--- src/rtl/mutex_pkg.sv ---
// Shared types and field layout for the hardware mutex lock master.
// The mutex register packs an owner id in the upper half and a lock value in the lower half.
package mutex_pkg;

   typedef enum logic [2:0] {
      IDLE,
      WR_CLAIM,
      RD_CHECK,
      BACKOFF,
      HELD,
      WR_RELEASE
   } state_t;

   localparam logic [31:0] MUTEX_REG_OFS = 32'd0;
   localparam logic [31:0] RESET_REG_OFS = 32'd4;

   localparam int OWNER_MSB = 31;
   localparam int OWNER_LSB = 16;
   localparam int VALUE_MSB = 15;
   localparam int VALUE_LSB = 0;

   function automatic logic [31:0] pack_mutex(input logic [15:0] owner, input logic [15:0] value);
      logic [31:0] word;
      word = '0;
      word[OWNER_MSB:OWNER_LSB] = owner;
      word[VALUE_MSB:VALUE_LSB] = value;
      return word;
   endfunction

endpackage

--- src/rtl/mutex_backoff_timer.sv ---
// Down-counter used to space out claim retries; loads a length and counts to zero.
module mutex_backoff_timer #(
   parameter int WIDTH = 4
) (
   input  logic             clk,
   input  logic             reset_n,
   input  logic             load,
   input  logic [WIDTH-1:0] load_value,
   input  logic             dec,
   output logic             zero
);

   logic [WIDTH-1:0] count_reg;

   always_ff @(posedge clk or negedge reset_n) begin
      if (!reset_n) begin
         count_reg <= '0;
      end else if (load) begin
         count_reg <= load_value;
      end else if (dec && (count_reg != '0)) begin
         count_reg <= count_reg - WIDTH'(1);
      end
   end

   assign zero = (count_reg == '0);

endmodule

--- src/rtl/mutex_lock_master.sv ---
// Avalon-MM master that claims, confirms and releases one hardware mutex for local logic.
// All outputs are registered and decoded from the next state, so nothing is combinational from inputs.
module mutex_lock_master
   import mutex_pkg::*;
#(
   parameter logic [31:0] MUTEX_BASE     = 32'h0000_0000,
   parameter logic [15:0] OWNER_ID       = 16'h0001,
   parameter logic [15:0] LOCK_VALUE     = 16'h0001,
   parameter int          BACKOFF_CYCLES = 8,
   parameter int          MAX_RETRIES    = 0
) (
   input  logic        clk,
   input  logic        reset_n,
   input  logic        lock_req,
   input  logic        unlock_req,
   output logic        lock_granted,
   output logic        lock_fail,
   output logic        busy,
   output logic [7:0]  attempt_count,
   output logic [31:0] avm_address,
   output logic        avm_read,
   output logic        avm_write,
   output logic [31:0] avm_writedata,
   input  logic [31:0] avm_readdata,
   input  logic        avm_waitrequest
);

   localparam int          TIMER_W      = (BACKOFF_CYCLES < 2) ? 1 : $clog2(BACKOFF_CYCLES + 1);
   localparam logic [31:0] CLAIM_WORD   = pack_mutex(OWNER_ID, LOCK_VALUE);
   localparam logic [31:0] RELEASE_WORD = pack_mutex(OWNER_ID, 16'h0000);

   state_t     state_reg;
   state_t     state_next;
   logic [7:0] attempt_next;
   logic       fail_next;
   logic       timer_load;
   logic       timer_dec;
   logic       timer_zero;

   assign avm_address = MUTEX_BASE + MUTEX_REG_OFS;

   mutex_backoff_timer #(
      .WIDTH (TIMER_W)
   ) u_backoff_timer (
      .clk        (clk),
      .reset_n    (reset_n),
      .load       (timer_load),
      .load_value (TIMER_W'(BACKOFF_CYCLES)),
      .dec        (timer_dec),
      .zero       (timer_zero)
   );

   always_comb begin
      state_next   = state_reg;
      attempt_next = attempt_count;
      fail_next    = 1'b0;
      timer_load   = 1'b0;
      timer_dec    = 1'b0;
      case (state_reg)
         IDLE: begin
            if (lock_req) begin
               state_next   = WR_CLAIM;
               attempt_next = 8'd0;
            end
         end
         WR_CLAIM: begin
            if (!avm_waitrequest) state_next = RD_CHECK;
         end
         RD_CHECK: begin
            if (!avm_waitrequest) begin
               if (avm_readdata == CLAIM_WORD) begin
                  state_next = HELD;
               end else begin
                  attempt_next = (attempt_count == 8'hFF) ? 8'hFF : attempt_count + 8'd1;
                  if ((MAX_RETRIES != 0) && (int'(attempt_next) == MAX_RETRIES)) begin
                     state_next = IDLE;
                     fail_next  = 1'b1;
                  end else begin
                     state_next = BACKOFF;
                     timer_load = 1'b1;
                  end
               end
            end
         end
         BACKOFF: begin
            // A withdrawn request cancels before the next claim goes out.
            if (!lock_req) begin
               state_next = IDLE;
            end else if (timer_zero) begin
               state_next = WR_CLAIM;
            end else begin
               timer_dec = 1'b1;
            end
         end
         HELD: begin
            if (unlock_req) state_next = WR_RELEASE;
         end
         WR_RELEASE: begin
            if (!avm_waitrequest) state_next = IDLE;
         end
         default: state_next = IDLE;
      endcase
   end

   always_ff @(posedge clk or negedge reset_n) begin
      if (!reset_n) begin
         state_reg     <= IDLE;
         attempt_count <= 8'd0;
         lock_fail     <= 1'b0;
         lock_granted  <= 1'b0;
         busy          <= 1'b0;
         avm_read      <= 1'b0;
         avm_write     <= 1'b0;
         avm_writedata <= 32'd0;
      end else begin
         state_reg     <= state_next;
         attempt_count <= attempt_next;
         lock_fail     <= fail_next;
         lock_granted  <= (state_next == HELD);
         busy          <= (state_next == WR_CLAIM) || (state_next == RD_CHECK) ||
                          (state_next == BACKOFF)  || (state_next == WR_RELEASE);
         avm_read      <= (state_next == RD_CHECK);
         avm_write     <= (state_next == WR_CLAIM) || (state_next == WR_RELEASE);
         if (state_next == WR_CLAIM) begin
            avm_writedata <= CLAIM_WORD;
         end else if (state_next == WR_RELEASE) begin
            avm_writedata <= RELEASE_WORD;
         end else begin
            avm_writedata <= 32'd0;
         end
      end
   end

endmodule
--- config.mk ---
export PLATFORM = asap7
export DESIGN_NAME = mutex_lock_master
export DESIGN_NICKNAME = d
export VERILOG_FILES = /design/src/rtl/mutex_pkg.sv /design/src/rtl/mutex_backoff_timer.sv /design/src/rtl/mutex_lock_master.sv
export SDC_FILE = /design/constraint.sdc
export NUM_CORES = 1
export LEC_CHECK = 0
export BUFFER_PORTS_ARGS = -buffer_cell BUFx2_ASAP7_75t_R
export CAP_MARGIN = 0
export CORE_MARGIN = 1.2
export CORE_UTILIZATION = 48
export CORNER = TC
export CTS_CLUSTER_SIZE = 12
export DETAILED_ROUTE_END_ITERATION = 10
export GPL_TIMING_DRIVEN = 1
export PLACE_DENSITY = 0.95
export SYNTH_ARGS = -nofsm -noshare
export SYNTH_HDL_FRONTEND = slang
export SYNTH_SLANG_ARGS = --single-unit
--- constraint.sdc ---
# times in ps, capacitances in fF
create_clock -name clk -period 550 [get_ports clk]
set_input_delay 0 -clock clk [delete_from_list [all_inputs] [get_ports clk]]
set_output_delay 0 -clock clk [all_outputs]
set_load 1 [all_outputs]
==> out/results.ini, run 1 <==
[outcome]
status=complete, no violations

[cts]
clk_pin_slew_ps=36
htree_levels=1
cts_tree=built
cts_buffers=3
clockBufferDepth=2
post-cts-setup-buffers=0
clkLatencyLatePin_ps=47
cts_sinks=20
cts-root-buf=BUFx2

[timing]
fin_ws_ps=253
fmax_ghz=3.37
hold_violations=0
finalClockSkew_ps=3.81
fin_crit_sh_pct=53.9
rsz0062_at_grt=no
relSlewSlack_pct=73.0
tightest_slew_ps=86.5
setup_viol=0
slew_viol_final=0
tns_ps=0
period_needed_ps=297

[global_route]
grt_pass1_wl_um=768
gr-usage-all-layers_pct=6.87
groute.layer.m2.usage_pct=11.9
grt_busiest_layer=M3
use_m4_pct=5.48
gr-usage-m3_pct=12.7
grt_max_degree=21
grt_pass1_vias=1705
grt-ovfl-total=0

[layout]
drive_gt1_share_pct=31.6
diodes=0
area_growth_pct=18.7
stdcell_count=317
num-fill-cells=258
final_nets=307
fin_area_um2=26.6
largest_reg_flops=8

[detailed_routing]
dr_wl_m3_um=204
totalWireLength_um=484
m2_length_um=151
wl_per_cell_um=1.53
avgViaCountPerCell=5.47
drcViolationCount=0
antenna_left=0
vias=1733
m4_length_um=87
drt-pass1-iter-count=3
drtIter0Drc=55

[floorplan]
boundaryPins=114
die_width_um=9.23
die_area_um2=85.2
die_h_um=9.23
row_count=24
core_area_um2=43.7
initial_core_util_pct=51.2

[power_and_ir_drop]
ir_drop_mv=1.43
leakage_nw=16.9
power.density_nw_per_um2=6170

[place]
dpl_cell_area_um2=25.9
dpl.cell_count=308
hpwl_um=420
portBuffers=50
gp_congestion=0.511
pre_cts_ws_ps=260

[run]
max_cap_violations=0

[critical_path]
crit_path_end_kind=flip-flop
crit_fanout=7
critPathKind=reg2reg
crit_required_ps=585
arrival_ps=332
start_kind=flip-flop

[yosys]
synth-seq-area-share_pct=33.9
yosysWarnings=1
netlist_area_um2=22.4
ys.flop_type=DFFASRHQNx1
synth_area_leaders=DFFASRHQNx1 (34%), BUFx2 (21%), INVx1 (4.7%)
yosysTopAreaCell=DFFASRHQNx1
ys_seq_elements=20
netlist_instances=197
synthDistinctLibCells=30
synth.avg_cell_area_um2=0.114
netlist.area_leader.share_pct=33.9
async_flop_share_pct=100

[hold_path]
min_path_type=in2async

[area by class of cell]
cell class | instances | area (um^2) | area share [%]
clock buffer | 3 | 0.219 | 0.822
clock inverter | 1 | 0.0729 | 0.274
inverter | 24 | 1.05 | 3.95
multi-input combinational | 83 | 8.63 | 32.5
sequential | 20 | 7.58 | 28.5
tap | 48 | 1.40 | 5.26
tie | 83 | 3.63 | 13.7
timing repair buffer | 55 | 4.01 | 15.1
[per-layer routing]
layer,share of wire (%),vias to the layer above
M7,0,-
M4,18,52
M1,-,645
M6,0,0
M2,31,843
M5,8.5,0
M3,42,193
[worst paths after layout]
check,start,depth (start not counted),slack [ps],end
max in group asynchronous,reset_n,4,520,state_reg[0]
worst min register to register,u_backoff_timer.count_reg[3],1,56,u_backoff_timer.count_reg[3]
worst max register to register,attempt_count[0],6,253,attempt_count[5]
min in group clk,avm_readdata[10],5,10,state_reg[2]
worst max-delay path,attempt_count[0],6,253,attempt_count[5]
worst min-delay path,reset_n,4,3,attempt_count[4]
[cell usage after synthesis (3+ instances only)]
cell / count
BUFx2: 66
INVx1: 24
DFFASRHQNx1: 20
NOR2x1: 10
AO21x1: 9
OR4x1: 9
AND2x2: 6
OR3x1: 6
AND3x1: 5
OA21x2: 5
AOI21x1: 4
AO32x1: 3
OA211x2: 3
OAI21x1: 3
[kinds of logic (layout without fill, tap and decap cells)]
| family | count (synthesis) | count (layout) | synth area share, % |
|---|---|---|---|
| buf+inv | 92 | 83 | 27.2 |
| flops | 20 | 20 | 33.9 |
| xor+xnor | 3 | 3 | 2.15 |
| other cells | 2 | 83 | 0.391 |
| compound gates | 31 | 31 | 15.3 |
| simple gates | 49 | 49 | 21.1 |
[stage by stage]
stage / power (mW) / util [%] / hold WS [ps]
after floorplan: 0.137 / - / -21.2
after global placement: 0.142 / 59.3 / 14.8
after detailed placement: 0.144 / 59.3 / 15.4
after CTS: 0.164 / 60.8 / 2.99
after global routing: 0.172 / 60.8 / 3.44
final: 0.164 / 60.8 / 2.91
[placed cells by master (no fill, tap or decap)]
cell         instances
AO22x2               1
AO221x1              1
AND3x1               5
INVx3                1
BUFx2               58
DFFASRHQNx1         20
OR2x4                2
NAND2x1              2
OA211x2              3
OR5x1                2
OA21x2               5
NOR3x1               2
AO221x2              2
AND4x1               1
OR2x2                2
TIELOx1             63
OR3x1                6
XOR2x2               1
OR3x2                2
AO21x1               9
AND2x2               6
AOI21x1              4
XNOR2x2              2
OAI21x1              3
TIEHIx1             20
INVx1               24
OR4x1                9
NOR2x1              10
AO32x1               3
[power breakdown]
group / switching (mW) / total (mW) / leakage [nW] / internal, mW
logic: 0.0401 / 0.0827 / 13.5 / 0.0425
clock network: 0.0138 / 0.0203 / 0.281 / 0.00643
registers: 0.0114 / 0.0611 / 3.12 / 0.0497
[worst max-delay path, stage by stage, from the launching register on]
cell,delay [ps]
DFFASRHQNx1,88
OR4x1,54
OR3x1,38
NOR2x1,25
AND2x2,33
AO21x1,18
AO221x2,27
[timing repair]
| action | 4_1_cts | 5_1_grt |
|---|---|---|
| endpoints found under the hold margin | 22 | 0 |
| hold buffers | 5 | 0 |
| gates resized for setup | 0 | 0 |
| setup endpoints to repair | 0 | 0 |
(Power assumes the default switching activity.)
==> run 2: changes to the inputs <==
--- a/config.mk
+++ b/config.mk
@@ -5,15 +5,16 @@
 export SDC_FILE = /design/constraint.sdc
 export NUM_CORES = 1
 export LEC_CHECK = 0
+export ABC_AREA = 1
 export BUFFER_PORTS_ARGS = -buffer_cell BUFx2_ASAP7_75t_R
 export CAP_MARGIN = 0
 export CORE_MARGIN = 1.2
-export CORE_UTILIZATION = 48
+export CORE_UTILIZATION = 43
 export CORNER = TC
 export CTS_CLUSTER_SIZE = 12
 export DETAILED_ROUTE_END_ITERATION = 10
 export GPL_TIMING_DRIVEN = 1
-export PLACE_DENSITY = 0.95
+export PLACE_DENSITY = 0.9
 export SYNTH_ARGS = -nofsm -noshare
 export SYNTH_HDL_FRONTEND = slang
 export SYNTH_SLANG_ARGS = --single-unit
==> constraint.sdc (replaced) <==
# times in ps, capacitances in fF
create_clock -name clk -period 260 [get_ports clk]
set_input_delay 0 -clock clk [delete_from_list [all_inputs] [get_ports clk]]
set_output_delay 0 -clock clk [all_outputs]
set_load 1 [all_outputs]
==> run 2 against run 1 <==
Clock power increased by 110%. Sequential cell count unchanged. Critical path depth increased by 1. Clock skew increased by 0.88 ps. Sequential share of layout area decreased by 5.7 points. Cell count increased by 18%. Cell area increased by 25%. Critical endpoint is now attempt_count[1]. Largest cell class unchanged. Highest routed layer unchanged.
==> out/results.ini, run 2 <==
[layout]
drive_gt1_share_pct=33.0  ; +1.4 points
final_common_cell=TIELOx1
area_growth_pct=20.3
regArea_um2=7.58  ; unchanged
num-fill-cells=334  ; +29%
final_cell_mix=TIELOx1 (63), BUFx2 (59), NOR2x1 (28)
multiInputGateArea_um2=14.1  ; +63%
diodes=0  ; unchanged
largest_reg_flops=8  ; unchanged
stdcell_count=373  ; +18%
final_nets=353  ; +15%

[power_and_ir_drop]
leakage_nw=21.8  ; +29%
ir_drop_mv=2.63  ; +83%
power_uw=395  ; +140%
power.density_nw_per_um2=11900  ; +93%

[floorplan]
row_count=29  ; +21%
die_area_um2=108  ; +27%
die_h_um=10.4  ; +13%
boundaryPins=114  ; unchanged
initial_core_util_pct=44.4  ; -6.8 points
die_width_um=10.4  ; +13%
core_area_um2=62.2  ; +42%

[cts]
htree_levels=1  ; unchanged
cts_tree=built
cts-root-buf=BUFx2
clkLatencyLatePin_ps=49  ; +2 ps
clockBufferDepth=2  ; unchanged
cts_buffers=3  ; unchanged
cts_sinks=20  ; unchanged
clk_pin_slew_ps=37  ; about the same

[global_route]
grt_pass1_wl_um=827  ; +7.7%
grt-ovfl-total=0  ; unchanged
grt_max_degree=21  ; unchanged
gr-usage-all-layers_pct=5.87  ; -1.0 points
grt_pass1_vias=1874  ; +9.9%

[yosys]
synth_most_common_cell=BUFx2
synth_area_leaders=DFFASRHQNx1 (27%), BUFx2 (17%), NOR2x1 (8.9%)
ys.flop_type=DFFASRHQNx1
synthDistinctLibCells=26  ; -13%
netlist_instances=233  ; +18%
yosysTopAreaCell=DFFASRHQNx1
synth-seq-area-share_pct=27.5  ; -6.4 points
yosys-top-cells-count=BUFx2 (66), NOR2x1 (28), DFFASRHQNx1 (20), INVx1 (20), NAND2x1 (18)
async_flop_share_pct=100  ; unchanged
netlist.area_leader.share_pct=27.5  ; -6.4 points
yosysWarnings=1  ; unchanged
synth.avg_cell_area_um2=0.119  ; +4.3%
netlist_area_um2=27.6  ; +23%
ys_seq_elements=20  ; unchanged

[critical_path]
reg2reg_depth=7  ; +1
crit_required_ps=292  ; -293 ps
arrival_ps=285  ; -47 ps
start_kind=flip-flop
crit_path_end_kind=flip-flop
ff2ff_setup_slack_ps=7  ; -247 ps
crit_fanout=9  ; +2
critPathKind=reg2reg

[detailed_routing]
antenna_left=0  ; unchanged
drt-pass1-iter-count=4  ; +1
m2_length_um=159  ; +5.3%
avgViaCountPerCell=5.04  ; -7.8%
drtIter0Drc=21  ; -62%
vias=1881  ; +8.5%
m4_length_um=73  ; -16%
dr_wl_m3_um=240  ; +18%
totalWireLength_um=522  ; +7.9%
wl_per_cell_um=1.40  ; -8.3%
drcViolationCount=0  ; unchanged

[run]
max_cap_violations=0  ; unchanged

[timing]
fmax_ghz=3.95  ; +17%
relSlewSlack_pct=65.7  ; -7.3 points
slew_viol_final=0  ; unchanged
hold_slack_ps=1.28  ; -1.62 ps
finalClockSkew_ps=4.69  ; +0.882 ps
tightest_slew_ps=110  ; +23.3 ps
fin_crit_sh_pct=97.4  ; +44 points
hold_violations=0  ; unchanged
setup_viol=0  ; unchanged
period_needed_ps=253  ; -43.3 ps

[place]
portBuffers=50  ; unchanged
gp_congestion=0.557  ; +9.0%
hpwl_um=457  ; +8.8%
dpl.cell_count=361  ; +17%

[hold_path]
min_path_type=in2async

[outcome]
status=complete, no violations

[run 2: changes by cell type after synthesis, sizes merged, moves of 5 or more]
cell,change
OAI21,+14
OA21,-5
NAND2,+31
NAND3,+6
NOR2,+23
OR4,-7
AO21,-6
OR3,-8
[run 2: layout make-up]
| class | count | share of cell area (%) |
|---|---|---|
| Multi-Input combinational cell | 120 | 42.3 |
| Sequential cell | 20 | 22.8 |
| Timing Repair Buffer | 63 | 14.3 |
| Tie cell | 83 | 10.9 |
| Tap cell | 58 | 5.09 |
| Inverter | 25 | 3.64 |
| Clock buffer | 3 | 0.658 |
| Clock inverter | 1 | 0.219 |
[run 2: stage by stage]
step	cell area, um^2	setup TNS (ps)	util, %	worst slack (ps)
4_1_cts	32.8	0	52.9	0.971
3_5_place_dp	32.1	0	51.7	5.59
6_report	33.2	0	53.4	6.68
2_1_floorplan	31.2	-27.9	-	-4.05
3_3_place_gp	32.1	0	51.7	12.9
5_1_grt	33.2	-0.125	53.4	-0.125
[run 2: cells by family (layout without fill, tap and decap cells)]
family	after synthesis	count (layout)	share of synthesized area [%]
compound gates	28	28	11.5
flops	20	20	27.5
xor+xnor	5	5	2.90
simple gates	87	87	36.0
buf+inv	91	92	21.8
other cells	2	83	0.317
[run 2: critical path: stages (launching register included)]
cell	delay [ps]
DFFASRHQNx1	84
INVx2	21
AND3x4	32
AND2x4	24
OAI21x1	20
INVx5	25
NAND2x2	15
NAND2x2	11
[run 2: per-layer routing]
layer	up-vias	global-route usage (%)	share of wire, %
M1	737	-	-
M2	926	10.4	30
M3	157	11.6	46
M4	61	3.53	14
M5	0	3.39	9.2
M6	0	0	0
M7	-	0	0
[run 2: path summary, 6_finish.rpt]
| check | start | end |
|---|---|---|
| max | state_reg[1] | attempt_count[1] |
| min | reset_n | attempt_count[2] |
| max reg2reg | state_reg[1] | attempt_count[1] |
| min reg2reg | u_backoff_timer.count_reg[3] | u_backoff_timer.count_reg[3] |
| max in group asynchronous | reset_n | state_reg[2] |
| min in group clk | avm_waitrequest | avm_read |
[run 2: power breakdown]
group          total (mW)  internal [mW]  switching [mW]
combinational       0.228         0.0928           0.135
clock              0.0436         0.0136          0.0300
sequential          0.123          0.104          0.0196
total               0.395          0.210           0.185
[run 2: repair_timing]
item | CTS | global route
hold buffers | 6 | 0
resized for setup | 0 | 1
setup buffers | 0 | 2
setup endpoints to repair | 0 | 8
hold endpoints to repair | 23 | 0
